===== src/rtl/pipe_skid_stage.sv =====
// -----------------------------------------------------------------------------
// pipe_skid_stage
//
// Purpose:
//   Inter-stage pipeline register (IF/ID, ID/EX, EX/ME, ME/WB) with a
//   valid/ready handshake and a two-entry skid buffer. Because the skid entry
//   absorbs the one word already in flight, in_ready is a function of the
//   stored state only. There is no combinational path from out_ready back
//   upstream. An empty or flushed stage presents NOP_VALUE downstream.
//
// Parameters:
//   WIDTH      payload bits per entry
//   NOP_VALUE  bubble payload shown while out_valid=0; reset value of entries
//
// Ports:
//   clk        rising-edge clock
//   rst        asynchronous active-high reset
//   in_valid   upstream offers in_data
//   in_ready   stage can accept this cycle (0 while FULL or in reset)
//   in_data    upstream payload
//   out_valid  out_data holds a real instruction
//   out_ready  downstream accepts this cycle (0 = stall)
//   out_data   payload to next stage, NOP_VALUE when out_valid=0
//   flush      synchronous squash of held and incoming data
//
// Optional feature (macro PIPE_SKID_STATS_EN):
//   stall_cnt  [15:0] saturating count of cycles with out_valid & !out_ready
//   flush_cnt  [7:0]  saturating count of flush cycles while an entry was held
// -----------------------------------------------------------------------------
module pipe_skid_stage #(
    parameter int               WIDTH     = 32,
    parameter logic [WIDTH-1:0] NOP_VALUE = {WIDTH{1'b0}}
) (
    input  logic             clk,
    input  logic             rst,
    input  logic             in_valid,
    output logic             in_ready,
    input  logic [WIDTH-1:0] in_data,
    output logic             out_valid,
    input  logic             out_ready,
    output logic [WIDTH-1:0] out_data,
    input  logic             flush
`ifdef PIPE_SKID_STATS_EN
    ,
    output logic [15:0]      stall_cnt,
    output logic [7:0]       flush_cnt
`endif
);

    // EMPTY: no entry valid; ONE: main only; FULL: main + skid.
    typedef enum logic [1:0] {
        EMPTY = 2'd0,
        ONE   = 2'd1,
        FULL  = 2'd2
    } state_t;

    state_t           stateReg;
    state_t           stateNext;
    logic [WIDTH-1:0] mainDataReg;
    logic [WIDTH-1:0] skidDataReg;
    logic             mainValid;
    logic             inFire;
    logic             outFire;

    assign inFire  = in_valid & in_ready;
    assign outFire = out_valid & out_ready;

    // -------------------------------------------------------------------------
    // State register
    // -------------------------------------------------------------------------
    always_ff @(posedge clk or posedge rst) begin
        if (rst) begin
            stateReg <= EMPTY;
        end else begin
            stateReg <= stateNext;
        end
    end

    // -------------------------------------------------------------------------
    // Next-state logic. Flush overrides everything, including a same-cycle
    // accept, which is why it is tested before the handshake cases.
    // -------------------------------------------------------------------------
    always_comb begin
        stateNext = stateReg;
        if (flush) begin
            stateNext = EMPTY;
        end else begin
            case (stateReg)
                EMPTY: begin
                    if (inFire) stateNext = ONE;
                end
                ONE: begin
                    case ({inFire, outFire})
                        2'b10:   stateNext = FULL;
                        2'b01:   stateNext = EMPTY;
                        default: stateNext = ONE;
                    endcase
                end
                FULL: begin
                    if (outFire) stateNext = ONE;
                end
                default: stateNext = EMPTY;
            endcase
        end
    end

    // -------------------------------------------------------------------------
    // Output logic. in_ready looks at the registered state (and rst) only.
    // -------------------------------------------------------------------------
    always_comb begin
        mainValid = (stateReg != EMPTY);
        in_ready  = (stateReg != FULL) && !rst;
        out_valid = mainValid;
        out_data  = mainValid ? mainDataReg : NOP_VALUE;
    end

    // -------------------------------------------------------------------------
    // Payload registers. The main entry always holds the oldest word; the
    // skid entry only catches a word that arrives while main is stalled.
    // A flush leaves the payloads untouched; the cleared state masks them.
    // -------------------------------------------------------------------------
    always_ff @(posedge clk or posedge rst) begin
        if (rst) begin
            mainDataReg <= NOP_VALUE;
            skidDataReg <= NOP_VALUE;
        end else if (!flush) begin
            case (stateReg)
                EMPTY: begin
                    if (inFire) mainDataReg <= in_data;
                end
                ONE: begin
                    if (inFire && outFire) begin
                        mainDataReg <= in_data;
                    end else if (inFire) begin
                        skidDataReg <= in_data;
                    end
                end
                FULL: begin
                    if (outFire) mainDataReg <= skidDataReg;
                end
                default: ;
            endcase
        end
    end

`ifdef PIPE_SKID_STATS_EN
    // -------------------------------------------------------------------------
    // Statistics counters: saturate at all-ones, survive flush.
    // -------------------------------------------------------------------------
    always_ff @(posedge clk or posedge rst) begin
        if (rst) begin
            stall_cnt <= 16'd0;
        end else if (out_valid && !out_ready && (stall_cnt != 16'hFFFF)) begin
            stall_cnt <= stall_cnt + 16'd1;
        end
    end

    always_ff @(posedge clk or posedge rst) begin
        if (rst) begin
            flush_cnt <= 8'd0;
        end else if (flush && (stateReg != EMPTY) && (flush_cnt != 8'hFF)) begin
            flush_cnt <= flush_cnt + 8'd1;
        end
    end
`endif

endmodule


===== config.mk =====
export PLATFORM = ihp-sg13g2
export DESIGN_NAME = pipe_skid_stage
export DESIGN_NICKNAME = d
export VERILOG_FILES = /design/src/rtl/pipe_skid_stage.sv
export SDC_FILE = /design/constraint.sdc
export NUM_CORES = 1
export LEC_CHECK = 0
export BUFFER_PORTS_ARGS = -buffer_cell sg13g2_buf_1
export CORE_MARGIN = 35
export CORE_UTILIZATION = 30
export DETAILED_ROUTE_END_ITERATION = 8
export PLACE_DENSITY = 0.63
export RECOVER_POWER = 100
export SLEW_MARGIN = 20
export SYNTH_ARGS = -nofsm -noshare
export SYNTH_HDL_FRONTEND = slang
export SYNTH_SLANG_ARGS = --single-unit

===== constraint.sdc =====
create_clock -name clk -period 1.5 [get_ports clk]
set_clock_uncertainty 0.05 [all_clocks]
set_input_delay 0 -clock clk [delete_from_list [all_inputs] [get_ports clk]]
set_output_delay 0 -clock clk [all_outputs]
set_load 0.005 [all_outputs]

===== ihp-sg13g2_excerpts/config.mk =====
# Excerpt of ihp-sg13g2/config.mk
# The design's config.mk overrides what is set with ?=.
export DONT_USE_CELLS += \
sg13g2_lgcp_1 \
sg13g2_sighold \
sg13g2_slgcp_1 \
sg13g2_dfrbp_2
export MIN_ROUTING_LAYER    ?= Metal2
export MAX_ROUTING_LAYER    ?= Metal5

===== ihp-sg13g2_excerpts/tech.lef =====
# Excerpt of ihp-sg13g2/lef/sg13g2_tech.lef
LAYER Metal1
  TYPE ROUTING ;
  DIRECTION HORIZONTAL ;
  PITCH 0.42 ;
  WIDTH 0.16 ;
END Metal1
LAYER Metal2
  TYPE ROUTING ;
  DIRECTION VERTICAL ;
  PITCH 0.48 ;
  WIDTH 0.20 ;
END Metal2
LAYER Metal3
  TYPE ROUTING ;
  DIRECTION HORIZONTAL ;
  PITCH 0.42 ;
  WIDTH 0.20 ;
END Metal3
LAYER Metal4
  TYPE ROUTING ;
  DIRECTION VERTICAL ;
  PITCH 0.48 ;
  WIDTH 0.20 ;
END Metal4
LAYER Metal5
  TYPE ROUTING ;
  DIRECTION HORIZONTAL ;
  PITCH 0.42 ;
  WIDTH 0.20 ;
END Metal5
# Excerpt of ihp-sg13g2/lef/sg13g2_stdcell.lef
SITE CoreSite
  CLASS CORE ;
  SIZE 0.48 BY 3.78 ;
END CoreSite

===== ihp-sg13g2_excerpts/setRC.tcl =====
# Excerpt of ihp-sg13g2/setRC.tcl
# Resistance in kohm and capacitance in pF, per um of wire. Final timing uses extracted values instead.
set_layer_rc -layer Metal2 -resistance 2.53519E-03 -capacitance 1.69121E-04
set_layer_rc -layer Metal3 -resistance 1.54329E-03 -capacitance 1.82832E-04
set_layer_rc -layer Metal4 -resistance 6.31424E-04 -capacitance 1.66454E-04
set_layer_rc -layer Metal5 -resistance 6.84051E-04 -capacitance 8.57431E-05
set_wire_rc -signal -resistance 2.07259E-03 -capacitance 1.73072E-04
set_wire_rc -clock -resistance 2.48603E-03 -capacitance 1.44812E-04

===== ihp-sg13g2_excerpts/cells.lib =====
/* Excerpt of the cell library that the flow read, with its values unchanged. It holds, for a
   selection of cell families, the type with the most total area after synthesis of the first run.
   It also covers part of the worst setup path after synthesis of the first run. Some of that path's
   arcs have their delay table, in full. Of an arc's conditions, only those that set its delay on
   the path are kept. Further tables are examples, with their first few index points only.
   Everything else is left out. */
/* ihp-sg13g2/lib/sg13g2_stdcell_typ_1p20V_25C.lib */
library (sg13g2_stdcell_typ_1p20V_25C) {
  delay_model : table_lookup;
  capacitive_load_unit (1,pf);
  leakage_power_unit : "1pW";
  time_unit : "1ns";
  voltage_unit : "1V";
  nom_temperature : 25;
  nom_voltage : 1.2;
  operating_conditions (sg13g2_stdcell_typ_1p20V_25C) {
    process : 1;
    temperature : 25;
    voltage : 1.2;
  }
  lu_table_template (TIMING_DELAY_7x7ds1) {
    variable_1 : input_net_transition;
    variable_2 : total_output_net_capacitance;
  }
  power_lut_template (passive_POWER_7x1ds1) {
    variable_1 : input_transition_time;
  }
  cell (sg13g2_a22oi_1) {
    area : 10.8486;
    pin (Y) {
      direction : "output";
      function : "!((A1*A2)+(B1*B2))";
      timing () {
        related_pin : "B1";
        timing_sense : negative_unate;
        timing_type : combinational;
        when : "(A1 * !A2)";
        cell_fall (TIMING_DELAY_7x7ds1) {
          index_1 ("0.0186, 0.0966, 0.174, 0.3294, 0.6408, 1.263, 2.5074");
          index_2 ("0.001, 0.0234, 0.039, 0.0648, 0.108, 0.18, 0.3");
          values ( \
            "0.0392895, 0.132523, 0.196442, 0.30198, 0.478713, 0.772767, 1.26256", \
            "0.0650739, 0.169775, 0.234439, 0.340291, 0.517098, 0.811561, 1.30114", \
            "0.0807496, 0.201356, 0.269038, 0.376183, 0.553323, 0.847641, 1.33809", \
            "0.101953, 0.253105, 0.329126, 0.443632, 0.624518, 0.919581, 1.40981", \
            "0.129183, 0.333669, 0.427206, 0.559187, 0.756708, 1.06264, 1.55541", \
            "0.164868, 0.452975, 0.575339, 0.742205, 0.976654, 1.3183, 1.8381", \
            "0.213162, 0.613124, 0.787726, 1.0131, 1.31454, 1.73101, 2.32556" \
          );
        }
      }
    }
    pin (A1) {
      direction : "input";
      capacitance : 0.00310361;
    }
    pin (A2) {
      direction : "input";
      capacitance : 0.00309569;
    }
    pin (B1) {
      direction : "input";
      capacitance : 0.00303787;
    }
    pin (B2) {
      direction : "input";
      capacitance : 0.00301539;
    }
  }
  cell (sg13g2_buf_8) {
    area : 23.5872;
    cell_leakage_power : 692.69;
    pin (X) {
      direction : "output";
      function : "A";
    }
    pin (A) {
      direction : "input";
      capacitance : 0.00856578;
    }
  }
  cell (sg13g2_dfrbpq_1) {
    area : 48.9888;
    cell_leakage_power : 510.516;
    pin (Q) {
      direction : "output";
      function : "IQ";
    }
    pin (CLK) {
      direction : "input";
      capacitance : 0.00276968;
      internal_power () {
        rise_power (passive_POWER_7x1ds1) {
          index_1 ("0.0186, 0.0966");
          values ( \
            "0.0110468, 0.0106605" \
          );
        }
      }
    }
    pin (D) {
      direction : "input";
      capacitance : 0.00141962;
    }
    pin (RESET_B) {
      direction : "input";
      capacitance : 0.00508666;
    }
    ff (IQ,IQN) {
      clear : "RESET_B'";
      clocked_on : "CLK";
      next_state : "D";
    }
  }
  cell (sg13g2_mux2_1) {
    area : 18.144;
    cell_leakage_power : 246.339;
    pin (X) {
      direction : "output";
      function : "(!S*A0)+(S*A1)";
    }
    pin (A0) {
      direction : "input";
      capacitance : 0.00278055;
    }
    pin (A1) {
      direction : "input";
      capacitance : 0.00288461;
    }
    pin (S) {
      direction : "input";
      capacitance : 0.00505031;
    }
  }
  cell (sg13g2_nor2b_1) {
    area : 9.072;
    cell_leakage_power : 130.258;
    pin (Y) {
      direction : "output";
      function : "!(A+!B_N)";
      timing () {
        related_pin : "B_N";
        timing_sense : positive_unate;
        timing_type : combinational;
        cell_rise (TIMING_DELAY_7x7ds1) {
          index_1 ("0.0186, 0.0966, 0.174, 0.3294, 0.6408, 1.263, 2.5074");
          index_2 ("0.001, 0.0234, 0.039, 0.0648, 0.108, 0.18, 0.3");
          values ( \
            "0.0718906, 0.203199, 0.292994, 0.441362, 0.689935, 1.10338, 1.79305", \
            "0.105429, 0.236985, 0.327056, 0.475574, 0.724119, 1.13847, 1.82787", \
            "0.126989, 0.258726, 0.348764, 0.49739, 0.746092, 1.15988, 1.85035", \
            "0.15766, 0.290193, 0.380441, 0.529099, 0.777586, 1.19165, 1.88131", \
            "0.199678, 0.335331, 0.425212, 0.574097, 0.822785, 1.23694, 1.92687", \
            "0.257633, 0.399417, 0.489182, 0.638048, 0.887326, 1.3009, 1.99071", \
            "0.33249, 0.488753, 0.578974, 0.728364, 0.977157, 1.39116, 2.08124" \
          );
        }
      }
    }
    pin (A) {
      direction : "input";
      capacitance : 0.00292348;
    }
    pin (B_N) {
      direction : "input";
      capacitance : 0.00226593;
    }
  }
}

# Word level (Yosys, flattened, before mapping)
# Index checks and enable logic that the tools add are counted.
# word_totals
regBits	66
input_bits	37
output_inout_bits	34
word_cells	36
# op_classes
n_eq_ne	10
muxes	10
n_bitwise	4
n_reduce_logical	9
# ops
op	n
two-way mux 32 bit	4
case mux 32 bit (3 select lines)	1
!= test 2 bit (second input constant)	4
two-way mux 2 bit	3
!= test 3 bit (second input constant)	2
case mux 2 bit (3 select lines)	1
AND reduction 5 bit	1
== test 2 x 1 -> 1 bit (second input constant)	2
== test 2 bit (second input constant)	2
case mux 2 bit (2 select lines)	1
AND reduction 4 bit	1
nonzero test 3 bit	1
AND 1 bit	2
logical AND 1 bit	2
zero test 2 bit	1
inverter 1 bit	2
AND reduction 2 bit	1
nonzero test 2 bit	1
zero test 1 bit	1

# Logic depth before layout (Yosys ltp)
# Gate-level depths: netlist of the first run.
# depth
depth_word	7
depth_mapped	6
ltp_nobuf	4

# Least setup slack after synthesis of the first run
# OpenSTA, ideal clock, no wires.
# synth_path
path_type	flip-flop to flip-flop
startpoint	reg stateReg[1]
endpoint	reg mainDataReg[0]
setup_time_ns	0.122
arrival_ns	0.921
required_ns	1.328
slack_ns	0.408
stages_incl_launch_ff	6
n_path_buf	1
period_less_slack_ns	1.092
path_cell_list	dfrbpq_1 -> nor2b_1 -> a22oi_1 -> a21oi_2 -> buf_8 -> mux2_1
# synth_via
elab_chain_len	6
elab_cells_between_ends	15
classes_between	6 x eq/ne; 1 x mux; 2 x bitwise; 6 x reduce/logical
# synth_lines
item	line_no	source
start: declaration	57	state_t stateReg;
start signal: assignment	75	stateReg <= stateNext;
!= test 2 bit	112	in_ready = (stateReg != FULL) && !rst;
logical AND 1 bit	112	
AND 1 bit	65	assign inFire = in_valid & in_ready;
logical AND 1 bit	132	if (inFire && outFire) begin
!= test 2 bit (no line)	n/a	
AND reduction 5 bit (no line)	n/a	
end signal: assignment	129	if (inFire) mainDataReg <= in_data;
end signal: assignment	133	mainDataReg <= in_data;
end signal: assignment	139	if (outFire) mainDataReg <= skidDataReg;
end: declaration	59	logic [WIDTH-1:0] mainDataReg;
# Several ways; a longest one is shown, not always the timed one.
# A chain may end at the register's enable or synchronous reset.

# Worst setup path in the final report of the first run
# layout_path
startpoint	reg stateReg[1]
endpoint	reg mainDataReg[29]
# Same word-level chain as after synthesis.

# Use of the excerpt's cells after synthesis of the first run
# synth_cells_by_type
cell_type	n	total_area_um2
dfrbpq_1	66	3233.3
mux2_1	97	1760.0
nor2b_1	35	317.5
buf_8	3	70.8
a22oi_1	1	10.8
other types (13)	25	235.9
total	227	5628.2

# Cell delays on the worst setup path before layout of the first run
# OpenSTA, ideal clock, no wires.
# synth_path_start
path_type	flip-flop to flip-flop
launch_clk_at_ns	0.0000
# synth_path_arcs
cell_type	arc	edges	in_slew_ns	fanout	load_cap_pF	cell_delay_ns	t_out_ns
dfrbpq_1	CLK -> Q	rise -> rise	0.0000	6	0.0187	0.1988	0.1988
nor2b_1	B_N -> Y	rise -> rise	0.0851	3	0.0089	0.1467	0.3455
a22oi_1	B1 -> Y	rise -> fall	0.0978	2	0.0090	0.1029	0.4484
a21oi_2	A2 -> Y	fall -> rise	0.0848	5	0.0363	0.1819	0.6304
buf_8	A -> X	rise -> rise	0.1757	10	0.0510	0.1391	0.7694
mux2_1	S -> X	rise -> fall	0.0450	1	0.0014	0.1512	0.9206
# synth_path_end
arrival_ns	0.9206
required_ns	1.3282
slack_ns	0.4077

==> flow_metrics.tcl, run 1 <==
set metrics [dict create \
    outcome "complete, but fails checks" \
    violations "fanout limit" \
    ys_top_cells_by_area "dfrbpq_1, mux2_1, nor2b_1, buf_8, buf_1" \
    start_util_pct 31.10 \
    first_global_vias 2374 \
    max_cap_violations 0 \
    clk_latency_ns 0.33 \
    drc_errors 0 \
    cts_resized 0 \
    wl_mm 11.69 \
    critical_path_class "reg -> reg" \
    critPathTopFamily "compound AO/OA/AOI/OAI gates" \
    synth_area_leader_cell "dfrbpq_1" \
    gp_routability_congestion 0.5252 \
    hold_buffers 36 \
    wl_metal4_um 12 \
    finalSetupTns_ns 0 \
    path_max_fanout 8 \
    path_buf_inv 1 \
    max_slew_margin_pct 89.75 \
    postLayoutCoreUtil_pct 40.03 \
    layout-drive-gt1-share_pct 6.614 \
    wl_metal2_mm 6.215 \
    dp_hpwl_mm 8.902 \
    path_cells "nor2b_1 > a22oi_1 > a21oi_2 > buf_1 > mux2_1" \
    final_cells 378 \
    powerDensity_mw_per_mm2 672.7 \
    core.rowCount 35 \
    critPathLaunchType "register" \
    core_area_mm2 0.01810 \
    netlist_instances 227 \
    cts_sinks 66 \
    crit_path_end_kind "register" \
    r2r_start "stateReg[1]" \
    routedWlPerCell_um 30.92 \
    top_layer "Metal4" \
    period_share_pct 93.71 \
    postCtsSetupBuffers 0 \
    min_delay_path_depth 5 \
    period_minus_slack_ns 1.406 \
    required_ns 1.67 \
    port_buffers 70 \
    h-tree-depth 4 \
    cts_buffer_depth 2 \
    rsz0062_at_grt "false" \
    clkTransAtPathRegs_ns 0.04 \
    worstHoldPathType "in -> reg" \
    hold_viol 0 \
    synth_cell_types 18 \
    die_area_mm2 0.04284 \
    whs_endpoint "stateReg[1]" \
    antenna_found_initial 0 \
    die_w_um 207.0 \
    synth-seq-area-share_pct 57.45 \
    layout_common_cells "mux2_1, buf_1, dfrbpq_1" \
    layout_commonest_cell "mux2_1" \
    synth.avg_cell_area_um2 24.79 \
    grt_max_degree 17 \
    ys_ff_latch 66 \
    r2r_setup_slack_ns 0.09 \
    synth_top_area_share_pct 57.45 \
    viasPerCell 5.508 \
    grt_pass1_wl_mm 17.33 \
    slowest_stage "buf_1" \
    power.leakage_nw 729.7 \
    diodes 0 \
    area_growth_syn_to_layout_pct 28.72 \
    nets 403 \
    r2r_end "mainDataReg[29]" \
    dp.cells 311 \
    wl_metal3_mm 5.461 \
    cts_made_buffers 17 \
    synth_area_mm2 0.005628 \
    cts_tree "built" \
    slowest_delay_ns 0.28 \
    drv_fanout 1 \
    overflow 0 \
    drt_iter0_markers 56 \
    ios 71 \
    min_from "in_valid" \
    tap-cell-count 0 \
    clock-root-buffer "buf_4" \
    dieHeight_um 207.0 \
    ant_nets 0 \
    syn_nets 264 \
    whs_ns 0.09550 \
    yosys_warnings 1 \
    grtUsageTotal_pct 3.757 \
    r2r.worst_path.cells 5 \
    cp_data_arrival_time_ns 1.57 \
    vias 2082 \
    vdd_drop_max_mv 3.932 \
    worst-slew-pin-transition_ns 0.2570 \
    drt-pass1-iter-count 4 \
    fill_cells 1095 \
    max_freq_mhz 711.4 \
    finalSetupViolCount 0 \
    drv_slew 0 \
]
-- cell type report --
cell class	instances	area, um^2	area share, %
Clock buffer	17	391.9	5.409
Clock inverter	14	76.20	1.052
Inverter	2	10.89	0.1503
Multi-Input combinational cell	145	2208	30.48
Sequential cell	66	3233	44.63
Timing Repair Buffer	134	1325	18.28
-- worst reg2reg max path, stage by stage (launching register included) --
cell and delay [ns]:
dfrbpq_1 0.24, nor2b_1 0.19, a22oi_1 0.13, a21oi_2 0.19, buf_1 0.28, mux2_1 0.22
-- worst max-delay path by stage --
stage	start	slack (ns)	end	cells past startpoint
global route	stateReg[1]	0.007	mainDataReg[29]	5
CTS	stateReg[1]	0.1	mainDataReg[29]	5
detailed placement	stateReg[1]	0.12	mainDataReg[26]	5
finish	stateReg[1]	0.09	mainDataReg[29]	5
floorplan	rst	0.09	mainDataReg[0]	1
global placement	stateReg[1]	0.20	mainDataReg[25]	5
-- metrics by stage --
step                power, mW  instance area [um^2]  setup slack (ns)
floorplan               3.324                  5628           0.08785
global route            5.055                  7245          0.007435
CTS                     4.932                  7287           0.09518
finish                  4.874                  7245           0.09432
detailed placement      3.490                  6231            0.1202
global placement        3.477                  6231            0.2016
-- metal layers --
| layer | global-route usage [%] | vias to the layer above |
|---|---|---|
| Metal5 | 0 | - |
| Metal4 | 0 | 0 |
| Metal3 | 6.266 | 2 |
| Metal2 | 9.039 | 947 |
| Metal1 | - | 1133 |
-- synthesized netlist by cell type --
library cell  number
dfrbpq_1          66
inv_1              2
mux2_1            97
buf_1              8
nand3b_1           1
nor2_1             2
a21oi_1            1
buf_4              3
a21o_1             1
a22oi_1            1
nand3_1            1
nor2b_2            1
and2_1             1
a21oi_2            1
nand2b_1           2
buf_8              3
nor2_2             1
nor2b_1           35
-- sequential cells by signal, indices dropped and copies added (netlist names) --
register / flops
skidDataReg: 32
stateReg: 2
mainDataReg: 32
-- logic make-up (layout without fill, tap and decap cells) --
family          count (synthesis)  after routing  synth area share, %
buf+inv                        16            167                3.256
simple gates                   44             44                7.189
compound gates                  4              4               0.8375
flops                          66             66                57.45
mux                            97             97                31.27
-- report_power, final --
group	switching (mW)	total [mW]	internal, mW
clock network	0.532	1.36	0.831
registers	0.112	2.96	2.84
logic	0.167	0.552	0.386
total	0.811	4.87	4.06
No activity file was read; power rests on OpenSTA's default activity.
==> run 2: changes to the inputs <==
--- a/config.mk
+++ b/config.mk
@@ -7,9 +7,9 @@
 export LEC_CHECK = 0
 export BUFFER_PORTS_ARGS = -buffer_cell sg13g2_buf_1
 export CORE_MARGIN = 35
-export CORE_UTILIZATION = 30
+export CORE_UTILIZATION = 40
 export DETAILED_ROUTE_END_ITERATION = 8
-export PLACE_DENSITY = 0.63
+export PLACE_DENSITY = 0.74
 export RECOVER_POWER = 100
 export SLEW_MARGIN = 20
 export SYNTH_ARGS = -nofsm -noshare
==> constraint.sdc (replaced) <==
create_clock -name clk -period 1.53 [get_ports clk]
set_clock_uncertainty 0.05 [all_clocks]
set_input_delay 0 -clock clk [delete_from_list [all_inputs] [get_ports clk]]
set_output_delay 0 -clock clk [all_outputs]
set_load 0.005 [all_outputs]
==> run 2 against run 1 <==
- the flow still finishes with violations (fanout limit)
- clock power decreased by 3%
- global-route usage rose by 0.72 points
- flip-flop and latch count did not move
- utilization is 14 points higher
- hold slack got worse by 0.018 ns
- routed wire length fell by 2.9%
- power decreased by 2.3%
- sequential power fell by 2%
- highest routed layer unchanged
==> flow_metrics.tcl, run 2 (same netlist as run 1, synthesis figures left out) <==
set metrics [dict create \
    outcome "complete, but fails checks" \
    violations "fanout limit" \
    routedWlPerCell_um 29.93 \
    start_util_pct 41.86 \
    cts_tree "built" \
    slowest_stage "dlygate4sd3_1" \
    tap-cell-count 0 \
    layout_common_cells "mux2_1, buf_1, dfrbpq_1" \
    fill_cells 720 \
    drc_errors 0 \
    core_area_mm2 0.01344 \
    hold_viol 0 \
    path_max_fanout 7 \
    grt_max_degree 17 \
    path_common_cell "buf_1" \
    port_buffers 70 \
    drt_iter0_markers 50 \
    cts_buffer_depth 2 \
    first_global_vias 2474 \
    max_slew_margin_pct 89.35 \
    dieHeight_um 188.6 \
    path_cells "dlygate4sd3_1 > buf_1 > nor2b_1 > nor2b_1 > nand3_1 > buf_1 > buf_1 > mux2_1" \
    drv_slew 0 \
    core.rowCount 30 \
    cts_sinks 66 \
    area_growth_syn_to_layout_pct 28.92 \
    die_w_um 188.6 \
    rsz0062_at_grt "false" \
    largestRegisters "mainDataReg (32), skidDataReg (32), stateReg (2)" \
    period_share_pct 91.11 \
    metal3_usage_pct 8.182 \
    power.total_mw 4.764 \
    powerDensity_mw_per_mm2 656.5 \
    max_freq_mhz 717.4 \
    regArea_mm2 0.003233 \
    clkTransAtPathRegs_ns 0.04 \
    clk_latency_ns 0.33 \
    grtUsageTotal_pct 4.475 \
    layout_commonest_cell "mux2_1" \
    cts_made_buffers 17 \
    ant_nets 0 \
    grt_pass1_wl_mm 17.63 \
    worst-slew-pin-transition_ns 0.2672 \
    multiInputGateArea_mm2 0.002208 \
    drv_fanout 1 \
    vdd_drop_max_mv 6.887 \
    critPathLaunchType "primary input" \
    required_ns 1.69 \
    clock-root-buffer "buf_4" \
    period_minus_slack_ns 1.394 \
    cp_data_arrival_time_ns 1.56 \
    gp_routability_congestion 0.5340 \
    final_cells 379 \
    dp_hpwl_mm 8.661 \
    ios 71 \
    max_cap_violations 0 \
    whs_ns 0.07795 \
    power.leakage_nw 439.9 \
    slowest_delay_ns 0.36 \
    viasPerCell 5.493 \
    nets 404 \
    die_area_mm2 0.03558 \
    worstHoldPathType "in -> reg" \
    dp.cells 312 \
    h-tree-depth 4 \
    grt_use_metal2_pct 9.831 \
    finalSetupViolCount 0 \
    diodes 0 \
    busiest_layer "Metal2" \
    layout-drive-gt1-share_pct 7.124 \
    wl_mm 11.34 \
    antenna_found_initial 0 \
    finalSetupTns_ns 0 \
    critical_path_class "in -> reg" \
    crit_path_end_kind "register" \
    drt-pass1-iter-count 4 \
    vias 2082 \
    overflow 0 \
    metal4_usage_pct 0 \
]
## run 2: cell types whose count changed in the layout (fill, tap and decap cells not counted), sizes merged
| cell | before | now |
|---|---|---|
| buf | 115 | 116 |
## run 2: worst max-delay path: cells and delay by family
| family | cells | cell delay (ns) |
|---|---|---|
| buf+inv | 4 | 0.87 |
| mux | 1 | 0.17 |
| simple gates | 3 | 0.51 |
## run 2: path summary, 6_finish.rpt
check	cells past startpoint	start	end	slack [ns]
setup / recovery	8	rst	skidDataReg[27]	0.14
setup reg to reg	6	stateReg[1]	mainDataReg[16]	0.20
hold / removal	5	in_valid	stateReg[1]	0.08
min in group asynchronous	3	rst	skidDataReg[11]	0.37
max in group asynchronous	5	rst	mainDataReg[4]	0.51
hold reg to reg	1	mainDataReg[19]	mainDataReg[19]	0.26
## run 2: what timing repair did
item                       in CTS  in global routing
setup endpoints to repair       0                  8
setup buffers                   0                  0
hold endpoints to repair       69                  0
hold buffers                   36                  0
gates resized for setup         0                  3
## run 2: power by group
group	total (mW)	internal (mW)	switching, mW
registers	2.90	2.79	0.114
clock network	1.32	0.814	0.503
logic	0.542	0.379	0.163
## run 2: routing by layer
| layer | routed length, um | share of wire [%] |
|---|---|---|
| Metal2 | 5665 | 50 |
| Metal3 | 5663 | 50 |
| Metal4 | 15 | 0.13 |
| Metal5 | 0 | 0 |
## run 2: stage by stage
| stage | setup WS (ns) | instance area (um^2) | utilization, % |
|---|---|---|---|
| 5_1_grt | 0.05176 | 7256 | 53.97 |
| 6_report | 0.1360 | 7256 | 53.97 |
| 3_5_place_dp | 0.2225 | 6214 | 46.22 |
| 4_1_cts | 0.003572 | 7270 | 54.08 |
| 3_3_place_gp | 0.2785 | 6214 | 46.22 |
| 2_1_floorplan | 0.1178 | 5628 | - |
## run 2: area by class of cell
type	instances	share of cell area [%]
multi-input combinational	145	30.43
inverter	2	0.1500
sequential	66	44.56
timing repair buffer	135	18.40
clock buffer	17	5.401
clock inverter	14	1.050
==> run 3: changes to the inputs <==
--- a/config.mk
+++ b/config.mk
@@ -10,7 +10,6 @@
 export CORE_UTILIZATION = 40
 export DETAILED_ROUTE_END_ITERATION = 8
 export PLACE_DENSITY = 0.74
-export RECOVER_POWER = 100
 export SLEW_MARGIN = 20
 export SYNTH_ARGS = -nofsm -noshare
 export SYNTH_HDL_FRONTEND = slang
==> run 3 against run 2 <==
- the flow still finishes with violations (fanout limit)
- sequential power about the same
- critical path type is now reg -> reg
- maximum frequency is 6.0% higher
- flip-flop and latch count unchanged
- utilization grew 0.15 points
- worst setup slack better by 0.079 ns
- highest routed layer unchanged
- final area up 0.27%
- count of clock-buffer cells in the layout stayed put
- die area unchanged
- via count fell by 0.82%
- routed wire length is essentially flat
- clock power barely moved
- largest power group unchanged
- critical path depth fell by 2
==> flow_metrics.tcl, run 3 (same netlist as run 1, synthesis figures left out) <==
set metrics [dict create \
    switching_share_pct 16.33 \
    worst-slew-pin-transition_ns 0.2663 \
    tap-cell-count 0 \
    outcome "complete, but fails checks" \
    overflow 0 \
    preCtsSetupSlack_ns 0.2225 \
    finalSetupViolCount 0 \
    slowest_delay_ns 0.23 \
    r2r_start "stateReg[1]" \
    metal3_usage_pct 8.182 \
    violations "fanout limit" \
    seq_power_share_pct 61.0 \
    setup_slack_ns 0.2148 \
    cts_tree "built" \
    port_buffers 70 \
    gp_routability_congestion 0.5340 \
    critical_path_class "reg -> reg" \
    drt_iter0_markers 60 \
    layout-drive-gt1-share_pct 8.971 \
    h-tree-depth 4 \
    largestRegisters "mainDataReg (32), skidDataReg (32), stateReg (2)" \
    drv_slew 0 \
    viasPerCell 5.449 \
    clkTransAtPathRegs_ns 0.03 \
    grt_pass1_wl_mm 17.63 \
    critPathTopFamily "compound AO/OA/AOI/OAI gates" \
    cts_made_buffers 17 \
    clk_latency_ns 0.33 \
    powerDensity_mw_per_mm2 654.6 \
    max_slew_margin_pct 89.38 \
    antenna_found_initial 0 \
    ios 71 \
    cts_buffer_depth 2 \
    nets 404 \
    first_global_vias 2474 \
    core.rowCount 30 \
    final_area_mm2 0.007276 \
    r2r.worst_path.cells 6 \
    metal4_usage_pct 0 \
    grtUsageTotal_pct 4.475 \
    rsz0062_at_grt "false" \
    cts_sinks 66 \
    layout_common_cells "mux2_1, buf_1, dfrbpq_1" \
    area_growth_syn_to_layout_pct 29.27 \
    finalSetupTns_ns 0 \
    drt-pass1-iter-count 4 \
    busiest_layer "Metal2" \
    postLayoutCoreUtil_pct 54.12 \
    clock-root-buffer "buf_4" \
    r2r_setup_slack_ns 0.21 \
    period_minus_slack_ns 1.315 \
    path_max_fanout 8 \
    power.net_switching_uw 777.8 \
    vdd_drop_max_mv 6.866 \
    vias 2065 \
    min_from "in_valid" \
    diodes 0 \
    r2r_end "mainDataReg[16]" \
    ant_nets 0 \
    drc_errors 0 \
    start_util_pct 41.86 \
    wl_mm 11.36 \
    pwr-share-clk_pct 27.6 \
    max_freq_mhz 760.4 \
    cp_data_arrival_time_ns 1.48 \
    grt_max_degree 17 \
    whs_endpoint "stateReg[1]" \
    required_ns 1.69 \
    core_area_mm2 0.01344 \
    slowest_stage "dfrbpq_1" \
    drv_fanout 1 \
    dieHeight_um 188.6 \
    postCtsSetupBuffers 0 \
    power.total_mw 4.763 \
    die_area_mm2 0.03558 \
    min_delay_path_depth 5 \
    placed_cell_area_mm2 0.006214 \
    path_buf_inv 2 \
    max_cap_violations 0 \
    routedWlPerCell_um 29.96 \
    grt_use_metal2_pct 9.831 \
    path_cells "nor2b_1 > a22oi_1 > a21oi_2 > buf_8 > buf_2 > mux2_1" \
    power.internal_mw 3.985 \
    crit_path_end_kind "register" \
    critPathLaunchType "register" \
    dp_hpwl_mm 8.661 \
    pwr-share-comb_pct 11.4 \
    hold_viol 0 \
    die_w_um 188.6 \
    layout_commonest_cell "mux2_1" \
    power.leakage_nw 440.2 \
    worstHoldPathType "in -> reg" \
    period_share_pct 85.96 \
]
[run 3: power groups by stage]
stage          logic (mW)  registers, mW  clock network [mW]
2_1_floorplan       0.372           2.89                   0
3_3_place_gp        0.482           2.92                   0
3_5_place_dp        0.492           2.93                   0
4_1_cts             0.553           2.91                1.34
5_1_grt             0.595           2.93                1.41
6_report            0.544           2.90                1.31
[run 3: cell type report]
class | instances | area (um^2)
Multi-Input combinational cell | 145 | 2212
Sequential cell | 66 | 3233
Clock inverter | 14 | 76.20
Timing Repair Buffer | 135 | 1352
Fill cell | 715 | 6169
Inverter | 2 | 10.89
Clock buffer | 17 | 391.9
[run 3: how the worst max path moves through the flow]
stage,start,end,slack (ns),cells after the start
4_1_cts,stateReg[0],out_data[23],0.004,6
5_1_grt,stateReg[1],out_data[18],0.06,6
3_5_place_dp,stateReg[1],mainDataReg[16],0.22,6
2_1_floorplan,rst,mainDataReg[0],0.12,1
3_3_place_gp,stateReg[1],mainDataReg[25],0.28,6
6_report,stateReg[1],mainDataReg[16],0.21,6
[run 3: metal layers]
layer   vias to the layer above  routed length (um)
Metal1                     1132                   -
Metal2                      931                5696
Metal3                        2                5644
Metal4                        0                  14
Metal5                        -                   0
[run 3: worst reg2reg max path: stages (launching register included)]
cell	delay (ns)
dfrbpq_1	0.23
nor2b_1	0.19
a22oi_1	0.12
a21oi_2	0.15
buf_8	0.12
buf_2	0.15
mux2_1	0.19
[run 3: metrics by stage]
step,hold slack [ns],std cells
after floorplan,-0.02279,227
after global placement,0.1249,312
after detailed placement,0.1184,312
after CTS,0.04877,379
final,0.06638,379
after global routing,0.05426,379
[run 3: timing repair]
item,in CTS,in global routing
hold buffers,36,0
resized for setup,0,3
endpoints found under the setup margin,0,8
hold endpoints to repair,69,0
